$ cat src/rtl/popcount_pkg.sv
// Shared definitions for the popcount accumulator.
//   state_t : frame FSM state (ST_ACCUM collecting words, ST_HOLD presenting result)
//   ones_w  : width needed to hold popcount of a wl-bit word
//   sum_w   : width needed to hold the total ones of a full frame
//   cnt_w   : width needed to hold a word count 0..max_words
package popcount_pkg;

   typedef enum logic {
      ST_ACCUM = 1'b0,
      ST_HOLD  = 1'b1
   } state_t;

   function automatic int ones_w(input int wl);
      return $clog2(wl + 1);
   endfunction

   function automatic int sum_w(input int wl, input int max_words);
      return $clog2(wl * max_words + 1);
   endfunction

   function automatic int cnt_w(input int max_words);
      return $clog2(max_words + 1);
   endfunction

endpackage

$ cat src/rtl/count_ones.sv
// Combinational population count of one WL-bit word.
//   din  : word to count
//   ones : number of set bits in din
module count_ones
   import popcount_pkg::*;
#(
   parameter int WL = 32
) (
   input  logic [WL-1:0]         din,
   output logic [ones_w(WL)-1:0] ones
);

   localparam int ONES_W = ones_w(WL);

   always_comb begin
      ones = '0;
      for (int i = 0; i < WL; i++) begin
         ones = ones + ONES_W'(din[i]);
      end
   end

endmodule

$ cat src/rtl/popcount_accum.sv
// Frame-based popcount accumulator. Sums the set bits of every word in a
// frame (up to MAX_WORDS words), then presents the total, the word count and
// an overflow flag until the downstream side accepts it.
//   clk, rst                   : clock, synchronous active-high reset
//   din, din_valid, din_last   : input word stream, din_last marks frame end
//   din_ready                  : high while collecting words
//   dout_sum, dout_words       : total ones / words counted in the frame
//   dout_overflow              : frame carried more than MAX_WORDS words
//   dout_valid, dout_ready     : result handshake
//
// state    | meaning
// ---------+------------------------------------------------
// ST_ACCUM | accepting words, accumulating sum and count
// ST_HOLD  | result registered on dout_*, waiting for dout_ready
module popcount_accum
   import popcount_pkg::*;
#(
   parameter int WL        = 32,
   parameter int MAX_WORDS = 256
) (
   input  logic                                clk,
   input  logic                                rst,
   input  logic [WL-1:0]                       din,
   input  logic                                din_valid,
   input  logic                                din_last,
   output logic                                din_ready,
   output logic [sum_w(WL, MAX_WORDS)-1:0]     dout_sum,
   output logic [cnt_w(MAX_WORDS)-1:0]         dout_words,
   output logic                                dout_overflow,
   output logic                                dout_valid,
   input  logic                                dout_ready
);

   localparam int SUM_W  = sum_w(WL, MAX_WORDS);
   localparam int CNT_W  = cnt_w(MAX_WORDS);
   localparam int ONES_W = ones_w(WL);
   localparam logic [CNT_W-1:0] MAX_CNT = CNT_W'(MAX_WORDS);

   state_t             state_q, state_d;
   logic [SUM_W-1:0]   acc_q, acc_d;
   logic [CNT_W-1:0]   cnt_q, cnt_d;
   logic               ovf_q, ovf_d;
   logic [SUM_W-1:0]   sum_out_q, sum_out_d;
   logic [CNT_W-1:0]   words_out_q, words_out_d;
   logic               ovf_out_q, ovf_out_d;

   logic [ONES_W-1:0]  word_ones;
   logic               accept;

   count_ones #(.WL(WL)) u_count_ones (
      .din  (din),
      .ones (word_ones)
   );

   assign accept = din_valid && (state_q == ST_ACCUM);

   always_comb begin
      state_d     = state_q;
      acc_d       = acc_q;
      cnt_d       = cnt_q;
      ovf_d       = ovf_q;
      sum_out_d   = sum_out_q;
      words_out_d = words_out_q;
      ovf_out_d   = ovf_out_q;

      case (state_q)
         ST_ACCUM: begin
            if (accept) begin
               // Words past MAX_WORDS are dropped, so the accumulator and
               // counter can never wrap; only the sticky flag records them.
               if (cnt_q < MAX_CNT) begin
                  acc_d = acc_q + SUM_W'(word_ones);
                  cnt_d = cnt_q + CNT_W'(1);
               end else begin
                  ovf_d = 1'b1;
               end
               if (din_last) begin
                  sum_out_d   = acc_d;
                  words_out_d = cnt_d;
                  ovf_out_d   = ovf_d;
                  state_d     = ST_HOLD;
               end
            end
         end
         ST_HOLD: begin
            if (dout_ready) begin
               acc_d   = '0;
               cnt_d   = '0;
               ovf_d   = 1'b0;
               state_d = ST_ACCUM;
            end
         end
         default: state_d = ST_ACCUM;
      endcase
   end

   always_ff @(posedge clk) begin
      if (rst) begin
         state_q     <= ST_ACCUM;
         acc_q       <= '0;
         cnt_q       <= '0;
         ovf_q       <= 1'b0;
         sum_out_q   <= '0;
         words_out_q <= '0;
         ovf_out_q   <= 1'b0;
      end else begin
         state_q     <= state_d;
         acc_q       <= acc_d;
         cnt_q       <= cnt_d;
         ovf_q       <= ovf_d;
         sum_out_q   <= sum_out_d;
         words_out_q <= words_out_d;
         ovf_out_q   <= ovf_out_d;
      end
   end

   assign din_ready     = (state_q == ST_ACCUM);
   assign dout_valid    = (state_q == ST_HOLD);
   assign dout_sum      = sum_out_q;
   assign dout_words    = words_out_q;
   assign dout_overflow = ovf_out_q;

endmodule

$ cat config.mk
export PLATFORM = asap7
export DESIGN_NAME = popcount_accum
export DESIGN_NICKNAME = d
export VERILOG_FILES = /design/src/rtl/popcount_pkg.sv /design/src/rtl/count_ones.sv /design/src/rtl/popcount_accum.sv
export SDC_FILE = /design/constraint.sdc
export NUM_CORES = 1
export LEC_CHECK = 0
export ABC_CLOCK_PERIOD_IN_PS = 965
export BUFFER_PORTS_ARGS = -buffer_cell BUFx4_ASAP7_75t_R
export CAP_MARGIN = 20
export CELL_PAD_IN_SITES_DETAIL_PLACEMENT = 1
export CELL_PAD_IN_SITES_GLOBAL_PLACEMENT = 1
export CORE_UTILIZATION = 45
export CORNER = BC
export DETAILED_ROUTE_END_ITERATION = 8
export GPL_TIMING_DRIVEN = 1
export PLACE_DENSITY = 0.84
export SYNTH_ARGS = -nofsm -noshare
export SYNTH_HDL_FRONTEND = slang
export SYNTH_SLANG_ARGS = --single-unit
$ cat constraint.sdc
# times in ps, capacitances in fF
create_clock -name clk -period 965 [get_ports clk]
set_input_delay 96.5 -clock clk [delete_from_list [all_inputs] [get_ports clk]]
set_output_delay 96.5 -clock clk [all_outputs]
set_load 2 [all_outputs]
; ---- Yosys cells after proc, flatten, opt, wreduce, memory -nomap -nowiden
; Index checks and enable logic that the tools add are counted.
[op_classes]
addsub = 33
n_lt_le_gt_ge = 1
eq_ne = 2
n_mux = 16
bitwise_logic = 1
n_reduce_logical = 3
[ops]
columns = op, n
row1 = $add A6 B1 Y6, 30
row2 = $mux W14, 3
row3 = $pmux W14 S2, 1
row4 = $mux W9, 3
row5 = $pmux W9 S2, 1
row6 = $add A14 B6 Y14, 1
row7 = $add A9 B1 Y9 const B, 1
row8 = $lt A9 B9 Y1 const B, 1
row9 = $mux W1, 6
row10 = $pmux W1 S2, 2
row11 = $reduce_and A3 Y1, 1
row12 = $add A1 B1 Y2, 1
row13 = $ne A2 B1 Y1 const B, 1
row14 = $ne A2 B2 Y1 const B, 1
row15 = $reduce_and A2 Y1, 1
row16 = $logic_and A1 B1 Y1, 1
row17 = $not A1 Y1, 1
[word_totals]
ff_bits = 49
in_bits = 37
out_inout_bits = 26
wordCells = 63

; ---- Logic depth before layout (Yosys ltp)
; Gate-level depths: netlist of the first run.
[logic_depth]
ltp_word = 35
mapped_depth = 27
ltp_nobuf = 26

; ---- Hierarchy
; Synthesis of the first run repeated with hierarchy kept, for this count alone.
[unflattened]
cells_unflattened = 488
hier_area_um2 = 55.958
[modules_own_cells]
columns = module, instances, cells_per_inst, area_per_inst_um2, seq_area_each_um2
row1 = popcount_accum, 1, 389, 45.533, 14.288
row2 = count_ones, 1, 99, 10.425, 0.000

; ---- Least setup slack after synthesis of the first run
; OpenSTA, ideal clock, no wires.
[synth_timing]
kind = input to register
start = in din[1]
end = reg sum_out_q[11] (netlist: dout_sum[11])
setup_time_ps = 15.2
arrival_ps = 749.7
t_required_ps = 949.8
setup_slack_ps = 200.1
cell_stages = 26
n_path_buf = 0
cell_sequence = XNOR2x2 -> FAx1 -> INVx1 -> FAx1 -> INVx1 -> FAx1 -> INVx1 -> FAx1 -> INVx1 -> FAx1 -> INVx1 -> FAx1 -> FAx1 -> INVx2 -> FAx1 -> FAx1 -> FAx1 -> FAx1 -> INVx1 -> FAx1 -> OA21x2 -> OA21x2 -> OA21x2 -> NAND2x1 -> XNOR2x2 -> OA211x2
[synth_between]
elab_chain_cells = 33
[synth_rtl]
columns = item, line_no
row1 = start: declaration, popcount_accum.sv:23  ; input logic [WL-1:0] din,
row2 = $add A1 B1 Y2, count_ones.sv:18  ; ones = ones + ONES_W'(din[i]);
row3 = $add A6 B1 Y6 (30 in series), count_ones.sv:18
row4 = $add A14 B6 Y14, popcount_accum.sv:72  ; acc_d = acc_q + SUM_W'(word_ones);
row5 = $mux W14, popcount_accum.sv:71  ; if (cnt_q < MAX_CNT) begin
row6 = end signal: assignment, popcount_accum.sv:111  ; sum_out_q <= sum_out_d;
row7 = end: declaration, popcount_accum.sv:43  ; logic [SUM_W-1:0] sum_out_q, sum_out_d;
; No other way between the ends.
; A chain may end at the register's enable or synchronous reset.

; ---- Final worst setup path of the first run
; Ends and elaborated chain as after synthesis.

==> out/results.ini, run 1 <==
[status]
status = finished clean

[critical_path]
start_kind = input pin
r2r_end = dout_sum[11]$_SDFFE_PP0P_
criticalPathCategory = input pin to flip-flop
crit_path_end_kind = flip-flop
crit_slowest_cell = FAx1
crit_top_cell = FAx1
r2r_cells = 12
r2r_slack_ps = 638
r2r-start = acc_q[0]$_SDFFE_PP0P_
cp_max_fo = 5
cp.required_ps = 1001
slowest_delay_ps = 64
worstPathArrival_ps = 801

[cts]
numCtsBuffers = 5
cts-resized-gates = 0
clock-root-buffer = BUFx4
cts_setup_buffers = 0
cts_tree = built
cts.sinks = 49
clock_path_buffers = 2
clk_latency_ps = 44
cts_hold_buf = 0
cts.reportedPaths.clkPinSlew_ps = 22
cts-htree-levels = 2

[sta]
setup_ws_ps = 200
drv_slew = 0
fmax_mhz = 1310
final_hold_viol_count = 0
fin_setup_tns_ps = 0
fin_crit_sh = 0.793
finalSetupViolCount = 0
final.min_clock_period_ps = 765
timing.slew.headroom = 0.396
worstMarginPinSlew_ps = 193
grt_setup_unrepaired = no
finClkSkew_ps = 2.76

[route]
via_per_inst = 6.63
wl_mm = 1.03
antenna_left = 0
first_iter_violations = 111
drtPass1Iterations = 4
drc = 0
wire_per_inst_um = 1.85
vias = 3697

[logic_synthesis]
synth_xor_area_frac = 0.0473
postSynthAreaPerCell_um2 = 0.120
synth-simple-area-share = 0.213
syn_nets = 497
synth_comb_area_leader = compound AO/OA/AOI/OAI gates
synth_area_um2 = 51.8
ys_seq_area_frac = 0.276
ys_warn_count = 1
synthAdderAreaFrac = 0.115
synthesis.instances = 432
synth_compound_area_frac = 0.232
yosysUniqueCellTypes = 41
ys_seq_elements = 49

[cells_and_area]
fin_area_um2 = 59.6
drive_above_1_share = 0.356
fin_cells = 558
area.growth.synth_to_final_pct = 15.1
nNetsFinal = 544
num-fill-cells = 787
antennaDiodeCount = 0

[power]
ir_worst_vdd_mv = 3.83
power_density_nw_per_um2 = 10300
p_leak_nw = 37.9
fin_total_pwr_w = 0.000617

[global_routing]
gr-total-overflow = 0
grt_pass1_wl_mm = 1.74
grt_pass1_vias = 3901
track_usage = 0.0799
grt_max_degree = 38

[place]
place_congestion = 0.519
dp_cells = 550
post-place-ws_ps = 145
hpwl_um = 776
post_dp_cell_area_um2 = 58.5
portBuffers = 62

[floorplanning]
dieArea_um2 = 162
num_rows = 39
die_x_um = 12.7
core_um2 = 113
io_pins = 63
die_h_um = 12.7
initial_core_util = 0.460

[min_path]
hold_depth = 1
hold_path_end = dout_sum[3]$_SDFFE_PP0P_
hp-class = flip-flop to flip-flop
hp-start = dout_sum[3]$_SDFFE_PP0P_

[flow_run]
cap_viol_max_count = 0

## cells in the mapped netlist (all sizes together)
| cell type | number | area, um^2 |
|---|---|---|
| MAJ | 2 | 0.262 |
| AO31 | 1 | 0.233 |
| AND3 | 22 | 1.92 |
| AO21 | 21 | 1.85 |
| BUF | 22 | 1.92 |
| AOI22 | 1 | 0.146 |
| OA22 | 1 | 0.146 |
| AO32 | 3 | 0.350 |
| INV | 93 | 4.14 |
| AND2 | 19 | 1.78 |
| XOR2 | 4 | 0.642 |
| XNOR2 | 11 | 1.81 |
| OR2 | 9 | 0.816 |
| AOI211 | 6 | 1.05 |
| AO221 | 13 | 1.98 |
| AND4 | 2 | 0.204 |
| OAI22 | 1 | 0.146 |
| OA21 | 21 | 2.14 |
| NOR3 | 2 | 0.321 |
| NAND2 | 13 | 1.14 |
| OR5 | 2 | 0.233 |
| NOR2 | 33 | 2.89 |
| OR3 | 16 | 1.43 |
| FA | 28 | 5.72 |
| OA211 | 24 | 2.80 |
| OAI21 | 5 | 0.583 |
| AOI21 | 5 | 0.583 |
| DFFHQN | 49 | 14.3 |
| OR4 | 3 | 0.306 |
## through the flow
stage,util,hold slack (ps)
after detailed placement,0.520,40.2
after floorplan,-,39.0
after CTS,0.530,41.5
final,0.530,40.9
after global placement,0.520,40.2
after global routing,0.530,42.9
## critical path: cells and delay by family
kind	cells	cell delay [ps]
buffers and inverters	8	112
AO/OA/AOI/OAI	4	76
adder cells (fa/ha/maj)	12	455
AND/OR/NAND/NOR	1	10
XOR/XNOR	2	47
## logic make-up (layout without fill, tap and decap cells)
logic type | Yosys count | after routing
compound gates | 102 | 102
flops | 49 | 49
buf+inv | 115 | 163
simple gates | 121 | 121
fa+ha+maj | 30 | 30
xor+xnor | 15 | 15
## final cells by class
type                       instances  area [um^2]  share of cell area
tap                               78         2.27              0.0381
clock buffer                       6        0.744              0.0125
inverter                          93         4.14              0.0694
multi-input combinational        268         31.5               0.528
sequential                        49         14.3               0.240
timing repair buffer              62         6.33               0.106
clock inverter                     2        0.394             0.00660
## cells in the final DEF, fill, tap and decap left out, types with 2 or more instances in the layout
| cell type | Yosys | routed |
|---|---|---|
| OR4x1 | 3 | 3 |
| AND3x1 | 22 | 22 |
| MAJx2 | 2 | 2 |
| OAI21x1 | 5 | 5 |
| NOR3x1 | 2 | 2 |
| OA211x2 | 24 | 24 |
| AO221x2 | 6 | 6 |
| OR5x1 | 2 | 2 |
| FAx1 | 28 | 28 |
| OR3x1 | 14 | 14 |
| AND4x1 | 2 | 2 |
| AND2x4 | 2 | 2 |
| AO221x1 | 7 | 7 |
| OR2x2 | 8 | 8 |
| DFFHQNx1 | 49 | 49 |
| AOI21x1 | 5 | 5 |
| AO21x1 | 20 | 20 |
| XNOR2x1 | 3 | 3 |
| INVx2 | 2 | 2 |
| OA21x2 | 21 | 21 |
| AND2x2 | 17 | 17 |
| XNOR2x2 | 8 | 8 |
| AOI211x1 | 6 | 6 |
| AO32x1 | 3 | 3 |
| XOR2x2 | 4 | 4 |
| BUFx4 | 0 | 67 |
| NAND2x1 | 13 | 13 |
| INVx1 | 90 | 90 |
| NOR2x1 | 33 | 33 |
| OR3x2 | 2 | 2 |
## per-layer routing
metal  wire length (um)  GRT usage  up-vias  part of all wire
M1                    -          -     1440                 -
M5                   49     0.0270        0             0.048
M4                   57     0.0161       47             0.055
M3                  548      0.178      156              0.53
M6                    0          0        0                 0
M2                  375      0.164     2054              0.36
M7                    0          0        -                 0
## flip-flops by register name, summed over array words and instances (netlist names)
register / cells
cnt_q: 9
dout_overflow: 1
ovf_q: 1
dout_words: 9
dout_sum: 14
dout_valid: 1
acc_q: 14
## power by group
| part | total [W] | switching (W) | internal, W | leakage, nW |
|---|---|---|---|---|
| registers | 0.000100 | 0.00000870 | 0.0000915 | 8.03 |
| logic | 0.000468 | 0.000249 | 0.000219 | 29.2 |
| clock network | 0.0000491 | 0.0000280 | 0.0000211 | 0.752 |
## worst max-delay path by stage
stage / from / to / slack, ps / depth (start not counted)
finish: din[1] / dout_sum[11]$_SDFFE_PP0P_ / 200 / 27
global route: din[1] / dout_sum[11]$_SDFFE_PP0P_ / 161 / 27
detailed placement: din[1] / dout_sum[11]$_SDFFE_PP0P_ / 145 / 27
CTS: din[1] / dout_sum[11]$_SDFFE_PP0P_ / 196 / 27
floorplan: din[1] / dout_sum[11]$_SDFFE_PP0P_ / 200 / 26
global placement: din[0] / dout_sum[11]$_SDFFE_PP0P_ / 160 / 27
Note: power is estimated with default switching activity, not from simulation.
==> run 2, diff against run 1 <==
--- a/config.mk
+++ b/config.mk
@@ -5,16 +5,16 @@
 export SDC_FILE = /design/constraint.sdc
 export NUM_CORES = 1
 export LEC_CHECK = 0
-export ABC_CLOCK_PERIOD_IN_PS = 965
+export ABC_CLOCK_PERIOD_IN_PS = 640
 export BUFFER_PORTS_ARGS = -buffer_cell BUFx4_ASAP7_75t_R
 export CAP_MARGIN = 20
 export CELL_PAD_IN_SITES_DETAIL_PLACEMENT = 1
 export CELL_PAD_IN_SITES_GLOBAL_PLACEMENT = 1
-export CORE_UTILIZATION = 45
+export CORE_UTILIZATION = 41
 export CORNER = BC
 export DETAILED_ROUTE_END_ITERATION = 8
 export GPL_TIMING_DRIVEN = 1
-export PLACE_DENSITY = 0.84
+export PLACE_DENSITY = 0.81
 export SYNTH_ARGS = -nofsm -noshare
 export SYNTH_HDL_FRONTEND = slang
 export SYNTH_SLANG_ARGS = --single-unit
==> constraint.sdc (replaced) <==
# times in ps, capacitances in fF
create_clock -name clk -period 640 [get_ports clk]
set_input_delay 64 -clock clk [delete_from_list [all_inputs] [get_ports clk]]
set_output_delay 64 -clock clk [all_outputs]
set_load 2 [all_outputs]
==> out/results.ini, run 2 (synthesis gave the netlist of run 1 again) <==
[floorplanning]
die_h_um = 13.2  ; was 12.7 um
core_um2 = 124  ; was 113 um^2
initial_core_util = 0.419  ; was 0.460
die_x_um = 13.2  ; was 12.7 um
dieArea_um2 = 175  ; was 162 um^2
io_pins = 63  ; unchanged
num_rows = 41  ; was 39

[sta]
fmax_mhz = 1490
worstMarginPinSlew_ps = 191  ; was 193 ps
final.min_clock_period_ps = 670
finalSetupViolCount = 6  ; was 0
setup_ws_ps = -30.1  ; was 200 ps
fin_crit_sh = 1.05
grt_setup_unrepaired = yes  ; was no
drv_slew = 0  ; unchanged
final_hold_viol_count = 0  ; unchanged
finClkSkew_ps = 2.83  ; was 2.76 ps
timing.slew.headroom = 0.403  ; was 0.396

[critical_path]
r2r_end = dout_sum[11]$_SDFFE_PP0P_  ; unchanged
cp.required_ps = 676  ; was 1001 ps
cp.buffers_inverters = 7  ; was 8
criticalPathCategory = input pin to flip-flop  ; unchanged
critical_path.top_delay_family = adder cells  ; unchanged
r2r_slack_ps = 333  ; was 638 ps
r2r-start = acc_q[0]$_SDFFE_PP0P_  ; unchanged
start_kind = input pin  ; unchanged
r2r_cells = 13  ; was 12
slowest_delay_ps = 52  ; was 64 ps
path_depth = 25  ; was 27
worstPathArrival_ps = 706  ; was 801 ps
cp_max_fo = 5  ; unchanged
crit_slowest_cell = FAx1  ; unchanged
crit_path_end_kind = flip-flop  ; unchanged
crit_top_cell = FAx1  ; unchanged

[min_path]
hp-start = dout_words[8]$_SDFFE_PP0P_  ; was dout_sum[3]$_SDFFE_PP0P_
hp-class = flip-flop to flip-flop  ; unchanged
hold_depth = 1  ; unchanged
hold_path_end = dout_words[8]$_SDFFE_PP0P_  ; was dout_sum[3]$_SDFFE_PP0P_

[global_routing]
track_usage = 0.0742  ; was 0.0799
gr-total-overflow = 0  ; unchanged
grt_max_degree = 38  ; unchanged
grt_pass1_vias = 3921  ; was 3901
grt_pass1_wl_mm = 1.73  ; was 1.74 mm

[cts]
clk_latency_ps = 45  ; was 44 ps
numCtsBuffers = 5  ; unchanged
cts_tree = built  ; unchanged
cts.sinks = 49  ; unchanged
cts.reportedPaths.clkPinSlew_ps = 22  ; about the same
cts-htree-levels = 2  ; unchanged
clock_path_buffers = 2  ; unchanged
cts_hold_buf = 0  ; unchanged
clock-root-buffer = BUFx4  ; unchanged

[place]
portBuffers = 62  ; unchanged
post_dp_cell_area_um2 = 60.6  ; was 58.5 um^2
hpwl_um = 780  ; was 776 um
dp_cells = 575  ; was 550
place_congestion = 0.524  ; was 0.519
post-place-ws_ps = -97.3  ; was 145 ps

[cells_and_area]
fin_cells = 589  ; was 558
num-fill-cells = 872  ; was 787
antennaDiodeCount = 0  ; unchanged
fin_area_um2 = 62.9  ; was 59.6 um^2
drive_above_1_share = 0.408  ; was 0.356
final_cell_mix = INVx1, BUFx4, DFFHQNx1  ; unchanged
final_common_cell = INVx1  ; unchanged
area.growth.synth_to_final_pct = 21.3  ; was 15.1%
nNetsFinal = 571  ; was 544

[route]
vias = 3803  ; was 3697
first_iter_violations = 120  ; was 111
drc = 0  ; unchanged
drtPass1Iterations = 4  ; unchanged
wire_per_inst_um = 1.77  ; was 1.85 um
via_per_inst = 6.46  ; was 6.63
antenna_left = 0  ; unchanged
wl_mm = 1.04  ; was 1.03 mm

[status]
status = finished with violations  ; was finished clean
violations = negative setup slack

[power]
p_leak_nw = 41.0  ; was 37.9 nW
ir_worst_vdd_mv = 8.10  ; was 3.83 mV
power_density_nw_per_um2 = 17900  ; was 10300 nW/um^2

[flow_run]
cap_viol_max_count = 0  ; unchanged

==> run 2: cell count changes in the layout (fill, tap and decap cells not counted), moves of 2 or more <==
cell,before,now
INVx1,90,84
INVx3,1,4
INVx2,2,4
BUFx4,67,61
BUFx6f,0,5
BUFx3,0,25
NOR2x1,33,31
NOR2x2,0,2
==> run 2: metrics by stage <==
stage / hold slack (ps) / total power (W) / setup TNS, ps / util
final: 40.8 / 0.00113 / -122 / 0.508
after global routing: 42.8 / 0.00118 / -410 / 0.508
after CTS: 41.3 / 0.00110 / -169 / 0.502
after detailed placement: 40.5 / 0.00103 / -1184 / 0.490
after global placement: 40.2 / 0.00102 / -986 / 0.490
after floorplan: 39.0 / 0.000822 / -566 / -
==> run 2: cell type report <==
class	count	area [um^2]	share of cell area
well taps	82	2.39	0.0380
flip-flops and latches	49	14.3	0.227
repair buffers	88	9.01	0.143
inverters	93	4.30	0.0684
clock inverters	2	0.394	0.00626
multi-input cells	269	31.8	0.505
clock buffers	6	0.744	0.0118
==> run 2: where the power goes <==
part	total [W]	internal (W)	switching [W]	leakage (nW)
Clock	0.0000746	0.0000319	0.0000427	0.752
Combinational	0.000902	0.000488	0.000414	32.3
Sequential	0.000151	0.000138	0.0000130	8.03
==> run 2: how the worst max path moves through the flow <==
stage / startpoint / to / slack (ps)
floorplan: din[1] / dout_sum[11]$_SDFFE_PP0P_ / -77
global route: din[12] / dout_sum[11]$_SDFFE_PP0P_ / -64
detailed placement: din[1] / dout_sum[11]$_SDFFE_PP0P_ / -97
finish: din[12] / dout_sum[11]$_SDFFE_PP0P_ / -30
CTS: din[1] / dout_sum[11]$_SDFFE_PP0P_ / -38
global placement: din[0] / dout_sum[11]$_SDFFE_PP0P_ / -87
==> run 2: repair_timing <==
item | CTS | global route
gates cloned | 0 | 1
setup endpoints to repair | 7 | 21
setup buffers | 1 | 4
pin swaps | 8 | 7
endpoints found under the hold margin | 0 | 0
gates resized for setup | 18 | 9
==> run 2: layer usage <==
metal	global-route usage	wire [um]	share of wire
M7	0	0	0
M5	0.0298	54	0.052
M3	0.158	538	0.52
M4	0.0189	60	0.058
M6	0	0	0
M2	0.155	389	0.37
==> run 3, diff against run 2 <==
--- a/config.mk
+++ b/config.mk
@@ -15,6 +15,7 @@
 export DETAILED_ROUTE_END_ITERATION = 8
 export GPL_TIMING_DRIVEN = 1
 export PLACE_DENSITY = 0.81
+export REMOVE_ABC_BUFFERS = 1
 export SYNTH_ARGS = -nofsm -noshare
 export SYNTH_HDL_FRONTEND = slang
 export SYNTH_SLANG_ARGS = --single-unit
==> out/results.ini, run 3 (synthesis gave the netlist of run 1 again) <==
[status]
status = finished with violations  ; unchanged
violations = negative setup slack  ; unchanged

[global_routing]
grt_pass1_vias = 3953  ; was 3921
grt_pass1_wl_mm = 1.76  ; was 1.73 mm
gr-total-overflow = 0  ; unchanged
grt_max_degree = 38  ; unchanged
track_usage = 0.0751  ; was 0.0742

[power]
p_leak_nw = 40.7  ; was 41.0 nW
internal-power_w = 0.000631  ; was 0.000658 W
p_switching_w = 0.000452  ; was 0.000470 W
fin_total_pwr_w = 0.00108  ; was 0.00113 W
power_density_nw_per_um2 = 17400  ; was 17900 nW/um^2
pwr-share-comb = 0.785  ; was 0.800
p_seq_frac = 0.139  ; was 0.134
ir_worst_vdd_mv = 5.76  ; was 8.10 mV
clkPwrFrac = 0.075  ; was 0.066
swShare = 0.417  ; about the same

[sta]
fin_setup_tns_ps = -192  ; was -122 ps
setup_ws_ps = -40.9  ; was -30.1 ps
timing.slew.headroom = 0.446  ; was 0.403
drv_slew = 0  ; unchanged
fmax_mhz = 1470  ; was 1490 MHz
finClkSkew_ps = 2.78  ; was 2.83 ps
grt_setup_unrepaired = yes  ; unchanged
finalSetupViolCount = 7  ; was 6
worstMarginPinSlew_ps = 177  ; was 191 ps
final_hold_viol_count = 0  ; unchanged
fin_crit_sh = 1.06  ; was 1.05
final.min_clock_period_ps = 681  ; was 670 ps

[cells_and_area]
post-route-util = 0.504  ; was 0.508
final_common_cell = INVx1  ; unchanged
drive_above_1_share = 0.401  ; was 0.408
final_cell_mix = INVx1, BUFx4, DFFHQNx1  ; unchanged
area.growth.synth_to_final_pct = 20.4  ; was 21.3%
nNetsFinal = 569  ; was 571
antennaDiodeCount = 0  ; unchanged

[critical_path]
r2r-start = acc_q[0]$_SDFFE_PP0P_  ; unchanged
r2r_end = dout_sum[11]$_SDFFE_PP0P_  ; unchanged
startpoint = din[1]  ; was din[12]
r2r_cells = 13  ; unchanged
criticalPathCategory = input pin to flip-flop  ; unchanged
r2r_slack_ps = 324  ; was 333 ps
cp_max_fo = 5  ; unchanged
worstPathArrival_ps = 723  ; was 706 ps
start_kind = input pin  ; unchanged
crit_path_end_kind = flip-flop  ; unchanged
cp.required_ps = 682  ; was 676 ps
crit_end = dout_sum[11]$_SDFFE_PP0P_  ; unchanged

[cts]
cts.reportedPaths.clkPinSlew_ps = 21  ; was 22 ps
clock_path_buffers = 2  ; unchanged
cts_hold_buf = 0  ; unchanged
cts.sinks = 49  ; unchanged
clock-root-buffer = BUFx4  ; unchanged
clk_latency_ps = 44  ; was 45 ps
numCtsBuffers = 5  ; unchanged
cts_tree = built  ; unchanged
cts-htree-levels = 2  ; unchanged

[floorplanning]
die_h_um = 13.2  ; unchanged
initial_core_util = 0.419  ; unchanged
num_rows = 41  ; unchanged
io_pins = 63  ; unchanged
die_x_um = 13.2  ; unchanged
core_um2 = 124  ; unchanged
dieArea_um2 = 175  ; unchanged

[min_path]
hp-class = flip-flop to flip-flop  ; unchanged
hp-start = dout_sum[1]$_SDFFE_PP0P_  ; was dout_words[8]$_SDFFE_PP0P_

[route]
drtPass1Iterations = 3  ; was 4
vias = 3765  ; was 3803
wl_mm = 1.05  ; was 1.04 mm
drc = 0  ; unchanged
antenna_left = 0  ; unchanged
via_per_inst = 6.42  ; was 6.46
wire_per_inst_um = 1.80  ; was 1.77 um
first_iter_violations = 76  ; was 120

[place]
post-place-ws_ps = -113  ; was -97.3 ps
place_congestion = 0.525  ; was 0.524
hpwl_um = 809  ; was 780 um
portBuffers = 62  ; unchanged

[flow_run]
cap_viol_max_count = 0  ; unchanged

-- run 3: cell types whose count changed in the layout (fill, tap and decap cells not counted), sizes merged --
cell and delta:
CKINVDC -1, BUF -1, INV -1
-- run 3: critical path, cell delays in order --
cell	delay, ps
BUFx6f	9
XNOR2x2	26
FAx1	31
INVx1	14
FAx1	30
INVx1	14
FAx1	38
INVx1	15
FAx1	40
INVx1	14
FAx1	34
INVx1	13
FAx1	50
FAx1	31
INVx2	13
FAx1	41
FAx1	32
FAx1	32
FAx1	22
INVx1	14
FAx1	22
BUFx3	20
NAND2x1	8
NOR2x1	9
OA21x2	22
NAND2x1	15
XNOR2x2	26
OA211x2	22
-- run 3: worst min-delay path by stage --
stage / slack (ps) / end / cells after the start
after detailed placement: 40 / dout_sum[1]$_SDFFE_PP0P_ / 1
final: 40 / dout_sum[1]$_SDFFE_PP0P_ / 1
after floorplan: 39 / dout_overflow$_SDFFE_PP0P_ / 1
after global placement: 40 / dout_sum[3]$_SDFFE_PP0P_ / 1
after global routing: 42 / dout_sum[1]$_SDFFE_PP0P_ / 1
after CTS: 41 / dout_sum[1]$_SDFFE_PP0P_ / 1
-- run 3: what timing repair did --
action	CTS	global route
pin swaps	23	12
setup endpoints to repair	13	21
setup buffers	2	3
resized for setup	13	9
gates cloned	0	1
-- run 3: final cells by class --
cell class | count | area, um^2
multi-input cells | 269 | 31.7
well taps | 82 | 2.39
clock buffers | 7 | 1.06
fillers | 885 | 61.3
inverters | 93 | 4.29
flip-flops and latches | 49 | 14.3
repair buffers | 86 | 8.69
-- run 3: metal layers --
metal / track usage / routed length, um / vias up
M6: 0 / 0 / 0
M3: 0.170 / 568 / 154
M7: 0 / 0 / -
M5: 0.0154 / 22 / 0
M2: 0.151 / 390 / 2095
M1: - / - / 1489
M4: 0.0259 / 73 / 27
-- run 3: power groups by stage --
stage | clock [W] | sequential [W] | combinational (W)
after global placement | 0 | 0.000156 | 0.000809
after floorplan | 0 | 0.000154 | 0.000629
after CTS | 0.0000824 | 0.000151 | 0.000831
after detailed placement | 0 | 0.000156 | 0.000826
after global routing | 0.0000852 | 0.000152 | 0.000889
final | 0.0000815 | 0.000151 | 0.000851
-- run 3: per-stage QoR --
| step | cells | hold slack [ps] | instance area, um^2 |
|---|---|---|---|
| after CTS | 583 | 40.9 | 61.8 |
| after global placement | 574 | 40.4 | 60.4 |
| final | 586 | 40.4 | 62.4 |
| after detailed placement | 574 | 40.1 | 60.4 |
| after floorplan | 410 | 38.8 | 49.9 |
| after global routing | 586 | 42.0 | 62.4 |
